[src/rtl/apb_master_bridge_pkg.sv]
// rtl/apb_master_bridge_pkg.sv - shared constants and helpers for the per-core APB master bridge
package apb_master_bridge_pkg;

    // Default number of PREADY-low ACCESS cycles tolerated before a transfer errors out.
    localparam int DEF_APB_TIMEOUT = 255;

    // Bits needed to hold values 0..max_count; never less than one so a
    // disabled timeout (0) still yields a legal vector.
    function automatic int cnt_width(input int max_count);
        int w;
        w = 1;
        while ((1 << w) < (max_count + 1)) begin
            w = w + 1;
        end
        return w;
    endfunction

endpackage

[src/rtl/apb_master_bridge.sv]
// rtl/apb_master_bridge.sv - single-outstanding core load/store to two-phase APB master
//
// Ports:
//   clk, reset                 rising-edge clock, asynchronous active-high reset
//   req_valid/req_ready        core request handshake (ready == state IDLE)
//   req_write/req_addr/req_wdata  request attributes, latched on accept
//   rsp_valid/rsp_rdata/rsp_err   one-cycle response pulse; rdata 0 on writes and errors
//   M_PADDR/M_PWRITE/M_PWDATA  APB request attributes, held stable until the next accept
//   M_PSELx/M_PENABLE          APB phase control (SETUP: 1/0, ACCESS: 1/1)
//   M_PRDATA/M_PREADY          slave response routed back by the interconnect
module apb_master_bridge
    import apb_master_bridge_pkg::*;
#(
    parameter int BUS_WIDTH  = 16,
    parameter int DATA_WIDTH = 16,
    parameter int TIMEOUT    = DEF_APB_TIMEOUT
) (
    input  logic                  clk,
    input  logic                  reset,
    input  logic                  req_valid,
    output logic                  req_ready,
    input  logic                  req_write,
    input  logic [BUS_WIDTH-1:0]  req_addr,
    input  logic [DATA_WIDTH-1:0] req_wdata,
    output logic                  rsp_valid,
    output logic [DATA_WIDTH-1:0] rsp_rdata,
    output logic                  rsp_err,
    output logic [BUS_WIDTH-1:0]  M_PADDR,
    output logic                  M_PWRITE,
    output logic                  M_PSELx,
    output logic                  M_PENABLE,
    output logic [DATA_WIDTH-1:0] M_PWDATA,
    input  logic [DATA_WIDTH-1:0] M_PRDATA,
    input  logic                  M_PREADY
);

    typedef enum logic [1:0] {
        ST_IDLE   = 2'd0,
        ST_SETUP  = 2'd1,
        ST_ACCESS = 2'd2
    } state_t;

    localparam int CNT_W = cnt_width(TIMEOUT);
    localparam logic [CNT_W-1:0] CNT_MAX = '1;

    state_t           state;
    state_t           next_state;
    logic [CNT_W-1:0] to_cnt;
    logic             timeout_hit;

    assign req_ready = (state == ST_IDLE);

    // The current PREADY-low ACCESS cycle is the TIMEOUT-th one.
    always_comb begin
        timeout_hit = 1'b0;
        if (TIMEOUT != 0) begin
            timeout_hit = ((int'(to_cnt) + 1) >= TIMEOUT);
        end
    end

    always_ff @(posedge clk or posedge reset) begin
        if (reset) begin
            state <= ST_IDLE;
        end else begin
            state <= next_state;
        end
    end

    // SETUP is never skipped: the interconnect qualifies PENABLE with the
    // previous cycle's select.
    always_comb begin
        next_state = state;
        case (state)
            ST_IDLE:   if (req_valid) next_state = ST_SETUP;
            ST_SETUP:  next_state = ST_ACCESS;
            ST_ACCESS: if (M_PREADY || timeout_hit) next_state = ST_IDLE;
            default:   next_state = ST_IDLE;
        endcase
    end

    // Registered outputs. PSEL/PENABLE are derived from next_state so they
    // line up with the state register while still coming straight from flops.
    always_ff @(posedge clk or posedge reset) begin
        if (reset) begin
            M_PSELx   <= 1'b0;
            M_PENABLE <= 1'b0;
            M_PADDR   <= '0;
            M_PWRITE  <= 1'b0;
            M_PWDATA  <= '0;
            rsp_valid <= 1'b0;
            rsp_rdata <= '0;
            rsp_err   <= 1'b0;
            to_cnt    <= '0;
        end else begin
            M_PSELx   <= (next_state != ST_IDLE);
            M_PENABLE <= (next_state == ST_ACCESS);
            rsp_valid <= 1'b0;
            rsp_rdata <= '0;
            rsp_err   <= 1'b0;
            case (state)
                ST_IDLE: begin
                    if (req_valid) begin
                        M_PADDR  <= req_addr;
                        M_PWRITE <= req_write;
                        M_PWDATA <= req_wdata;
                    end
                end
                ST_SETUP: begin
                    to_cnt <= '0;
                end
                ST_ACCESS: begin
                    if (M_PREADY) begin
                        rsp_valid <= 1'b1;
                        rsp_rdata <= M_PWRITE ? '0 : M_PRDATA;
                    end else begin
                        if (to_cnt != CNT_MAX) begin
                            to_cnt <= to_cnt + 1'b1;
                        end
                        if (timeout_hit) begin
                            rsp_valid <= 1'b1;
                            rsp_err   <= 1'b1;
                        end
                    end
                end
                default: ;
            endcase
        end
    end

endmodule

[config.mk]
export PLATFORM = asap7
export DESIGN_NAME = apb_master_bridge
export DESIGN_NICKNAME = d
export VERILOG_FILES = /design/src/rtl/apb_master_bridge_pkg.sv /design/src/rtl/apb_master_bridge.sv
export SDC_FILE = /design/constraint.sdc
export NUM_CORES = 1
export LEC_CHECK = 0
export CAP_MARGIN = 5
export CELL_PAD_IN_SITES_DETAIL_PLACEMENT = 0
export CELL_PAD_IN_SITES_GLOBAL_PLACEMENT = 1
export CORE_AREA = 1 1 10.2 14
export CORNER = TC
export CTS_CLUSTER_DIAMETER = 40
export CTS_CLUSTER_SIZE = 20
export DETAILED_ROUTE_END_ITERATION = 10
export DIE_AREA = 0 0 11.2 15
export DONT_BUFFER_PORTS = 1
export GPL_ROUTABILITY_DRIVEN = 0
export GPL_TIMING_DRIVEN = 0
export PLACE_DENSITY = 0.6
export SLEW_MARGIN = 10
export SYNTH_ARGS = -nofsm -noshare
export SYNTH_HDL_FRONTEND = slang
export SYNTH_SLANG_ARGS = --single-unit
export TNS_END_PERCENT = 20
[constraint.sdc]
# times in ps, capacitances in fF
create_clock -name clk -period 310 [get_ports clk]
set_clock_uncertainty 15 [all_clocks]
set_input_delay 31 -clock clk [delete_from_list [all_inputs] [get_ports clk]]
set_output_delay 31 -clock clk [all_outputs]
set_load 10 [all_outputs]
Yosys cells after proc, flatten, opt, wreduce, memory -nomap -nowiden --
Cells that the tools add are included.
Cells by class: add/sub/neg operators 2, divide/modulo/power cells 0, $mul 0, shift-type cells 0, equality and inequality tests 6, multiplexer cells 14, reduce and logical (&&, ||, !) cells 6, bitwise logic cells 0, $lt $le $gt $ge 1
Operator list (number):
- 2-to-1 mux 16 bit | 3
- 2-to-1 mux 8 bit | 2
- one-hot mux 8 bit (2 select lines) | 1
- adder 8 x 1 -> 9 bit (second input constant) | 1
- greater-or-equal comparator 9 x 8 -> 1 bit (second input constant) | 1
- adder 8 x 1 -> 8 bit (second input constant) | 1
- inequality test 8 bit (second input constant) | 1
- one-hot mux 2 bit (3 select lines) | 1
- 2-to-1 mux 1 bit | 5
- == test 2 bit (second input constant) | 2
- 2-to-1 mux 2 bit | 2
- inequality test 2 bit (second input constant) | 2
- nonzero test 2 bit | 2
- AND reduction 3 bit | 1
- == test 2 x 1 -> 1 bit (second input constant) | 1
- logical NOT 2 bit | 1
- AND reduction 2 bit | 1
- logical OR 1 bit | 1
Storage, ports and cells: memory bits (writable) 0, latch bits 0, memories kept 0, memory bits (read-only) 0, bits in registers 63, word-level logic and storage cells 39, bits of input ports 53, output and inout bits 54

Depth between registers and ports, before layout --
Gate-level depths: netlist (run 1).
depth after elaboration 6, depth in mapped cells 7

Least setup slack after synthesis (run 1) --
OpenSTA, ideal clock, no wires.
path type reg-to-reg, start register to_cnt[3], end register to_cnt[6], data arrival time 226.5 ps, required time 266.5 ps, setup slack 40.0 ps, cell stages (with the launch flop) 5, buffers on the path 0, cell sequence DFFASRHQNx1 -> OR4x2 -> OR3x2 -> AO21x2 -> AOI22x1
Between the ends: cells in the longest elaborated chain, start to end 4, elaborated cells on any way between the ends 7
Ends and longest elaborated chain:
- from (decl) | line apb_master_bridge.sv:48 | logic [CNT_W-1:0] to_cnt;
- from (signal assigned) | line apb_master_bridge.sv:117 | to_cnt <= to_cnt + 1'b1;
- adder 8 x 1 -> 8 bit | line apb_master_bridge.sv:117
- 2-to-1 mux 8 bit | line apb_master_bridge.sv:116 | if (to_cnt != CNT_MAX) begin
- 2-to-1 mux 8 bit | line apb_master_bridge.sv:112 | if (M_PREADY) begin
- one-hot mux 8 bit (2 select lines) | line apb_master_bridge.sv:100 | case (state)
Several ways; a longest one is shown, not always the timed one. The select of a mux whose other input is x is not followed. A chain may end at the register's enable or synchronous reset.

==> results of run 1 <==
## synth_stat cells, types with 2 or more instances
cell         instances  area, um2
AOI22x1              2      0.292
NOR2x1               3      0.262
NAND2x1              2      0.175
OAI21x1              3      0.350
BUFx2                6      0.437
OR2x2               33       2.89
BUFx3                2      0.175
INVx1               61       2.67
OR3x1                5      0.437
DFFASRHQNx1         62       23.5
OR4x1                2      0.204
AND3x1               5      0.437
OR5x1                2      0.233
INVx2                2      0.117
AO21x2               2      0.204
AO21x1               4      0.350
AND2x4               2      0.292
OA21x2              35       3.57
OA211x2              2      0.233
AND2x2              18       1.57
## worst max-delay path: cells and delay by family (launching register included)
family	cells	cell delay (ps)
compound gates	1	21
simple gates	3	79
flops	1	58
buf+inv	4	101
## sequential cells by signal (all words and copies together), names as in the netlist
register	cells
M_PENABLE	1
rsp_rdata	16
M_PWDATA	16
M_PSELx	1
rsp_err	1
M_PWRITE	1
state	1
M_PADDR	16
to_cnt	8
rsp_valid	1
## per-stage QoR
stage	setup WS [ps]	instance area (um2)	util, %	power [W]
6_report	15.6	59.4	51.3	0.00124
5_1_grt	5.76	59.4	51.3	0.00128
4_1_cts	8.52	55.5	48.0	0.00123
3_5_place_dp	20.6	46.2	39.9	0.000955
3_3_place_gp	20.3	45.5	39.3	0.000952
2_1_floorplan	40.0	42.8	-	0.000912
## final timing paths
kind                                  start           end  slack, ps  cells after the start
worst min register to register    to_cnt[6]     to_cnt[6]         42                      1
min in group asynchronous             reset  rsp_rdata[2]         13                      5
max in group asynchronous             reset  rsp_rdata[3]        236                      5
worst min-delay path            M_PRDATA[7]  rsp_rdata[7]          5                      4
worst max-delay path              M_PENABLE  M_PWDATA[10]         16                      8
worst max register to register    M_PENABLE  M_PWDATA[10]         16                      8
## layout by cell type (no fill, tap or decap), drive strengths merged, types with 6 or more instances in the layout
| cell type | instances |
|---|---|
| INV | 64 |
| AND2 | 20 |
| AO21 | 6 |
| AND3 | 6 |
| BUF | 181 |
| OR3 | 6 |
| DFFASRHQN | 62 |
| TIEHI | 62 |
| OA21 | 35 |
| OR2 | 33 |
## routing by layer
| layer | wire length [um] | up-vias | part of all wire, % | track usage [%] |
|---|---|---|---|---|
| M1 | - | 1223 | - | - |
| M2 | 300 | 1622 | 32 | 11.7 |
| M3 | 463 | 183 | 50 | 13.3 |
| M4 | 93 | 73 | 10 | 2.95 |
| M5 | 75 | 0 | 8.0 | 3.76 |
| M6 | 0 | 0 | 0 | 0 |
| M7 | 0 | - | 0 | 0 |
## final cells by class
class	instances	area share (%)
sequential	62	39.6
multi-input combinational	132	21.9
timing repair buffer	157	20.1
inverter	63	4.71
tap	94	4.61
tie	62	4.56
clock buffer	15	3.12
buffer	9	1.23
clock inverter	1	0.147
## where the power goes
| group | internal [W] | switching, W | total (W) | leakage (nW) |
|---|---|---|---|---|
| Clock | 0.000111 | 0.0000835 | 0.000194 | 2.47 |
| Combinational | 0.000247 | 0.000452 | 0.000699 | 29.2 |
| Sequential | 0.000317 | 0.0000303 | 0.000347 | 10.5 |
## cells by family (layout without fill, tap and decap cells)
logic type	Yosys count	in the layout	share of synthesized area [%]
compound gates	53	53	14.2
buf+inv	72	245	8.76
flops	62	62	58.6
other cells	1	62	0.109
simple gates	79	79	18.3
## repair_timing
action,in CTS,in global routing
hold endpoints to repair,118,46
hold buffers,102,52
setup endpoints to repair,0,8
resized for setup,0,0
setup buffers,0,1
==> reports/summary.txt, run 1 <==
footprint of the multi-input gates: 13.0 um2
Final period util: 95.0%
Nets: 549
worst path cell trace: BUFx4f, AND2x4, NAND2x2, INVx2, BUFx2, OR2x2, OA21x2, BUFx2
Worst-Margin Slew: 106 ps
setup TNS: 0 ps
headroom to the max-slew limit: 66.8%
Seq/Total Area, Yosys: 58.6%
Final min period: 294 ps
Reg area: 23.5 um2
die height: 15 um
Core Region: 116 um2
total gr overflow: 0
worst stage delay on the critical path: 58 ps
die area: 168 um2
Root Driver: BUFx4
Initial DRC Count: 29
worst vdd ir: 5.44 mV
max-slew violation count: 0
hold crit path type: in2reg
total leakage power: 42.2 nW
Critical Path Sink Type: flip-flop
port buffer count: 0
final non-filler cell total: 595
CP most frequent cell: BUFx2
final setup fails: 0
vias in the first global route: 2915
Fillers: 609
width of the die: 11.2 um
final wirelength: 932 um
CTS tree: built
first-pass GRT wire length: 1360 um
fraction of layout cells with a size suffix above 1: 56.5%
status: finished, final reports clean
wire per inst: 1.57 um
Synth Register Bits: 62
Clk Latency, worst-skew pair: 61 ps
Unique masters post-synth: 34
via count: 3101
TritonRoute pass-1 iters: 4
global-route usage over all layers: 6.45%
WP data required: 339 ps
max_cap viols: 0
CP Launch Type: flip-flop
Num CTS Buffers: 9
vias per inst: 5.21
antenna diode count: 0
Synth Cell Area: 40.1 um2
Setup CP Type: reg2reg
PwrDens: 20900 nW/um2
Peak Freq: 3.40 GHz
clk sinks: 62
H-tree Lvls: 3
largest net degree at the start of global routing: 27
Avg Inst Size Synth: 0.150 um2
number of I/O pins: 107
Fin. Hold Viols: 0
Layout area overhead: 48.2%
clk slew on worst S/H paths: 22 ps
Final ANT Viol Nets: 0
Cell Rows: 47
maximum clock path buffer count: 2
slowest CP cell: DFFASRHQNx1
RSZ-0062 raised after global routing: false
critical path arrival: 323 ps
Initial Utilization: 34.6%
Post-synth ARST share: 100%
ys flop type: DFFASRHQNx1
Syn. warnings: 1
Critical Path Fanout Max: 10
final hold slack: 5.37 ps
post-DP HPWL: 622 um
Cells after Synth: 267
DRC viols: 0
DP Cell Count: 424
Power figures use the tool's default switching activity.
==> run 2: changes to the inputs <==
--- a/config.mk
+++ b/config.mk
@@ -10,6 +10,7 @@
 export CELL_PAD_IN_SITES_GLOBAL_PLACEMENT = 1
 export CORE_AREA = 1 1 10.2 14
 export CORNER = TC
+export CTS_BUF_LIST = BUFx16f_ASAP7_75t_R
 export CTS_CLUSTER_DIAMETER = 40
 export CTS_CLUSTER_SIZE = 20
 export DETAILED_ROUTE_END_ITERATION = 10
==> reports/summary.txt, run 2 (same netlist as run 1, synthesis figures left out) <==
status: finished, final reports clean
clk sinks: 62 (unchanged)
M3 wire len: 420 um (-9.3%)
Fin. Hold Viols: 0 (unchanged)
fin worst setup slack: 8.40 ps (-7.23 ps)
post-DP HPWL: 622 um (unchanged)
H-tree Lvls: 3 (unchanged)
hold crit path type: in2reg
setup TNS: 0 ps (unchanged)
Critical Path Sink Type: flip-flop
die area: 168 um2 (unchanged)
post-CTS setup buffers: 0 (unchanged)
CP Launch Type: flip-flop
wire per inst: 1.61 um (+2.8%)
P_int: 0.000761 W (+13%)
total leakage power: 41.0 nW (-2.8%)
global-route usage over all layers: 6.47% (+0.021 points)
total gr overflow: 0 (unchanged)
design area: 56.9 um2 (-4.2%)
CP most frequent cell: BUFx2
M4 routed WL: 82 um (-12%)
Sw Pwr: 0.000584 W (+3.2%)
largest net degree at the start of global routing: 27 (unchanged)
commonest non-fill, non-tap cell in the layout: BUFx2
wire length on M2: 295 um (-1.7%)
vias in the first global route: 2902 (-0.45%)
headroom to the max-slew limit: 66.8% (about the same)
Nets: 496 (-9.7%)
Num CTS Buffers: 9 (unchanged)
Placement Setup Slack: 20.6 ps (unchanged)
Final min period: 302 ps (+7.23 ps)
port buffer count: 0 (unchanged)
Cell Rows: 47 (unchanged)
Clk network pwr share: 23.1% (+7.4 points)
final core utilization: 49.1% (-2.2 points)
Reg power frac: 26.1% (-1.9 points)
Core Region: 116 um2 (unchanged)
final setup fails: 0 (unchanged)
width of the die: 11.2 um (unchanged)
vias per inst: 5.27 (+1.1%)
commonest non-fill, non-tap cells in the layout: BUFx2, DFFASRHQNx1, TIEHIx1, INVx1, OA21x2
Initial Utilization: 34.6% (unchanged)
biggest regs: M_PADDR x16, M_PWDATA x16, rsp_rdata x16
clk slew on worst S/H paths: 10 ps (-12 ps)
Final ANT Viol Nets: 0 (unchanged)
Layout area overhead: 41.9%
first-pass GRT wire length: 1360 um (+0.44%)
final wirelength: 873 um (-6.3%)
Final period util: 97.3% (+2.3 points)
Clk Latency, worst-skew pair: 47 ps (-14 ps)
placed inst area: 46.2 um2 (unchanged)
via count: 2855 (-7.9%)
Initial DRC Count: 32 (+10%)
switch share: 43.4% (-2.2 points)
number of I/O pins: 107 (unchanged)
slowest CP cell: DFFASRHQNx1
max-slew violation count: 0 (unchanged)
Worst Path Buf+Inv: 3 (-1)
cell family contributing the most delay on the critical path: simple AND/OR/NAND/NOR gates
worst path cell trace: AND2x4, NAND2x2, INVx2, BUFx2, OR2x2, OA21x2, BUFx2
Root Driver: BUFx16f
WP data required: 322 ps (-17 ps)
die height: 15 um (unchanged)
worst stage delay on the critical path: 79 ps (+20 ps)
Critical Path Fanout Max: 10 (unchanged)
RSZ-0062 raised after global routing: false
critical path arrival: 314 ps (-9 ps)
Setup CP Type: reg2reg
fraction of layout cells with a size suffix above 1: 50.9% (-5.6 points)
antenna diode count: 0 (unchanged)
DRC viols: 0 (unchanged)
TritonRoute pass-1 iters: 4 (unchanged)
maximum clock path buffer count: 2 (unchanged)
worst vdd ir: 5.59 mV (+2.8%)
CTS tree: built
Peak Freq: 3.32 GHz (-2.4%)
Logic pwr share: 50.8% (-5.6 points)
PwrDens: 23600 nW/um2 (+13%)
max_cap viols: 0 (unchanged)
Worst-Margin Slew: 106 ps (-0.106 ps)
-- run 2: cell count changes in the layout (fill, tap and decap cells not counted), sizes merged --
cell  delta
INV      +6
BUF     -59
-- run 2: final cells by class --
type / instances / area, um2
fillers: 642 / 58.9
flip-flops and latches: 62 / 23.5
multi-input cells: 132 / 13.0
repair buffers: 104 / 8.08
clock buffers: 9 / 2.89
inverters: 63 / 2.80
well taps: 94 / 2.74
tie cells: 62 / 2.71
plain buffers: 9 / 0.729
clock inverters: 7 / 0.408
-- run 2: power groups by stage --
| stage | Clock [W] | Combinational, W | Sequential (W) |
|---|---|---|---|
| after floorplan | 0 | 0.000561 | 0.000351 |
| after global placement | 0 | 0.000597 | 0.000356 |
| after detailed placement | 0 | 0.000600 | 0.000355 |
| after CTS | 0.000316 | 0.000686 | 0.000352 |
| after global routing | 0.000323 | 0.000707 | 0.000355 |
| final | 0.000311 | 0.000683 | 0.000352 |
-- run 2: what timing repair did --
action / in CTS / in global routing
hold buffers: 101 / 1
gates resized for setup: 0 / 0
hold endpoints to repair: 60 / 1
-- run 2: path summary, 6_finish.rpt --
check | startpoint | to | slack, ps | depth (start not counted)
worst max-delay path | state[0] | M_PWDATA[6] | 8 | 7
worst min-delay path | M_PRDATA[6] | rsp_rdata[6] | 7 | 3
worst max register to register | state[0] | M_PWDATA[6] | 8 | 7
worst min register to register | to_cnt[6] | to_cnt[6] | 43 | 1
max in group asynchronous | reset | rsp_rdata[10] | 235 | 4
min in group asynchronous | reset | rsp_rdata[4] | 15 | 4
-- run 2: metal layers --
metal	global-route usage, %	share of wire (%)
M4	3.02	9.4
M6	0	0
M5	3.74	8.6
M2	11.8	34
M3	13.2	48
M7	0	0
-- run 2: worst register-to-register path: cells and delay by family (launching register included) --
family                 cells  stage delay (ps)
AND/OR/NAND/NOR            3               91
flip-flops                 1               79
buffers and inverters      3               77
AO/OA/AOI/OAI              1               21
-- run 2: through the flow --
step	cells	hold slack, ps	power, W
detailed placement	424	13.7	0.000955
floorplan	328	22.8	0.000912
global route	542	5.37	0.00138
finish	542	7.42	0.00134
global placement	422	22.9	0.000952
CTS	541	-9.62	0.00135
==> run 3: changes to the inputs <==
--- a/config.mk
+++ b/config.mk
@@ -6,19 +6,17 @@
 export NUM_CORES = 1
 export LEC_CHECK = 0
 export CAP_MARGIN = 5
-export CELL_PAD_IN_SITES_DETAIL_PLACEMENT = 0
-export CELL_PAD_IN_SITES_GLOBAL_PLACEMENT = 1
-export CORE_AREA = 1 1 10.2 14
+export CORE_AREA = 1 1 7.8 10.7
 export CORNER = TC
-export CTS_BUF_LIST = BUFx16f_ASAP7_75t_R
+export CTS_BUF_LIST = BUFx8_ASAP7_75t_R
 export CTS_CLUSTER_DIAMETER = 40
 export CTS_CLUSTER_SIZE = 20
 export DETAILED_ROUTE_END_ITERATION = 10
-export DIE_AREA = 0 0 11.2 15
+export DIE_AREA = 0 0 8.8 11.7
 export DONT_BUFFER_PORTS = 1
 export GPL_ROUTABILITY_DRIVEN = 0
 export GPL_TIMING_DRIVEN = 0
-export PLACE_DENSITY = 0.6
+export PLACE_DENSITY = 0.8
 export SLEW_MARGIN = 10
 export SYNTH_ARGS = -nofsm -noshare
 export SYNTH_HDL_FRONTEND = slang
==> reports/summary.txt, run 3 (same netlist as run 1, synthesis figures left out) <==
Final ANT Viol Nets: 0 (unchanged)
post-DP HPWL: 587 um (-5.6%)
global-route usage over all layers: 11.9% (+5.5 points)
M3 wire len: 531 um (+26%)
Reg area: 23.5 um2 (unchanged)
final setup fails: 0 (unchanged)
hold crit path type: in2reg
max-slew violation count: 0 (unchanged)
Fillers: 228 (-64%)
antenna diode count: 0 (unchanged)
r2r setup slk: 7 ps (-2 ps)
slowest CP cell: DFFASRHQNx1
PwrDens: 22600 nW/um2 (-4.3%)
Fin. Hold Viols: 0 (unchanged)
number of I/O pins: 107 (unchanged)
Num CTS Buffers: 9 (unchanged)
Critical Path Sink Type: flip-flop
critical path arrival: 322 ps (+8 ps)
post-CTS setup buffers: 0 (unchanged)
worst vdd ir: 7.58 mV (+36%)
Worst Path Buf+Inv: 3 (unchanged)
die area: 103 um2 (-39%)
headroom to the max-slew limit: 66.5% (-0.28 points)
clk sinks: 62 (unchanged)
M4 routed WL: 132 um (+61%)
wire length on M2: 258 um (-13%)
Worst-Margin Slew: 107 ps (+0.906 ps)
clk slew on worst S/H paths: 14 ps (+4 ps)
Cell Rows: 35 (-26%)
status: finished, final reports clean
Final period util: 97.8% (+0.51 points)
CP most frequent cell: BUFx2
RSZ-0062 raised after global routing: false
biggest regs: M_PADDR x16, M_PWDATA x16, rsp_rdata x16
final wirelength: 982 um (+12%)
CP Launch Type: flip-flop
Clk Latency, worst-skew pair: 52 ps (+5 ps)
vias in the first global route: 3077 (+6.0%)
worst stage delay on the critical path: 81 ps (+2 ps)
width of the die: 8.80 um (-21%)
commonest non-fill, non-tap cells in the layout: BUFx2, DFFASRHQNx1, TIEHIx1, INVx1, OA21x2
setup TNS: 0 ps (unchanged)
die height: 11.7 um (-22%)
total gr overflow: 0 (unchanged)
fraction of layout cells with a size suffix above 1: 51.0% (+0.11 points)
footprint of the multi-input gates: 13.1 um2 (+0.22%)
vias per inst: 6.06 (+15%)
wire per inst: 1.89 um (+17%)
H-tree Lvls: 3 (unchanged)
cell family contributing the most delay on the critical path: simple AND/OR/NAND/NOR gates
Critical Path Fanout Max: 10 (unchanged)
port buffer count: 0 (unchanged)
max_cap viols: 0 (unchanged)
WP data required: 329 ps (+6 ps)
final core utilization: 86.2% (+37 points)
Initial DRC Count: 32 (unchanged)
Peak Freq: 3.30 GHz (-0.52%)
DRC viols: 0 (unchanged)
maximum clock path buffer count: 2 (unchanged)
worst path cell trace: AND2x6, NAND2x2, INVx2, BUFx2, OR2x2, OA21x2, BUFx2
largest net degree at the start of global routing: 30 (+11%)
Nets: 499 (+0.60%)
Final min period: 303 ps (+1.57 ps)
Setup CP Type: reg2reg
TritonRoute pass-1 iters: 4 (unchanged)
commonest non-fill, non-tap cell in the layout: BUFx2
first-pass GRT wire length: 1510 um (+11%)
Layout area overhead: 37.2%
Core Region: 63.8 um2 (-45%)
Root Driver: BUFx8
total leakage power: 39.2 nW (-4.2%)
CTS tree: built
Initial Utilization: 62.9% (+28 points)
via count: 3145 (+10%)
==> run 3: path summary, 6_finish.rpt <==
path | start | to | cells after the start
setup / recovery | state[0] | M_PADDR[7] | 7
setup reg to reg | state[0] | M_PADDR[7] | 7
max in group asynchronous | reset | M_PADDR[1] | 5
min in group asynchronous | reset | rsp_rdata[13] | 4
hold / removal | M_PRDATA[15] | rsp_rdata[15] | 3
hold reg to reg | to_cnt[6] | to_cnt[6] | 1
==> run 3: power breakdown <==
group / internal [W] / switching, W
clock: 0.000112 / 0.0000825
combinational: 0.000240 / 0.000458
sequential: 0.000318 / 0.0000338
total: 0.000670 / 0.000574
==> run 3: timing repair <==
action | in CTS | in global routing
endpoints found under the hold margin | 68 | 4
hold buffers | 101 | 4
endpoints found under the setup margin | 0 | 22
gates resized for setup | 0 | 2
==> run 3: cell type report <==
type,count,area share (%)
Buffer,9,1.33
Clock buffer,10,3.18
Clock inverter,4,0.371
Inverter,63,5.12
Multi-Input combinational cell,132,23.8
Sequential cell,62,42.7
Tap cell,70,3.71
Tie cell,62,4.93
Timing Repair Buffer,107,14.9
==> run 3: worst min-delay path: cells and delay by family <==
kind / cells / cell delay [ps]
and+or+nand+nor: 1 / 19
buffers and inverters: 2 / 32
==> run 3: metrics by stage <==
stage                     power [W]  hold WS (ps)  instances  cell area [um2]  worst slack [ps]
after floorplan            0.000912          22.8        328             42.8              40.0
after global placement     0.000945          22.9        398             44.8              25.5
after detailed placement   0.000953          18.9        400             45.3              23.9
after CTS                   0.00123         -10.1        515             54.7              6.68
after global routing        0.00128        0.0586        519             55.0              1.86
final                       0.00124          1.53        519             55.0              6.84
==> run 3: routing by layer <==
metal / global-route usage [%] / vias to the layer above / part of all wire [%]
M1: - / 1121 / -
M2: 20.7 / 1642 / 26
M3: 27.8 / 306 / 54
M4: 5.10 / 76 / 13
M5: 4.48 / 0 / 6.0
M6: 0 / 0 / 0
M7: 0 / - / 0
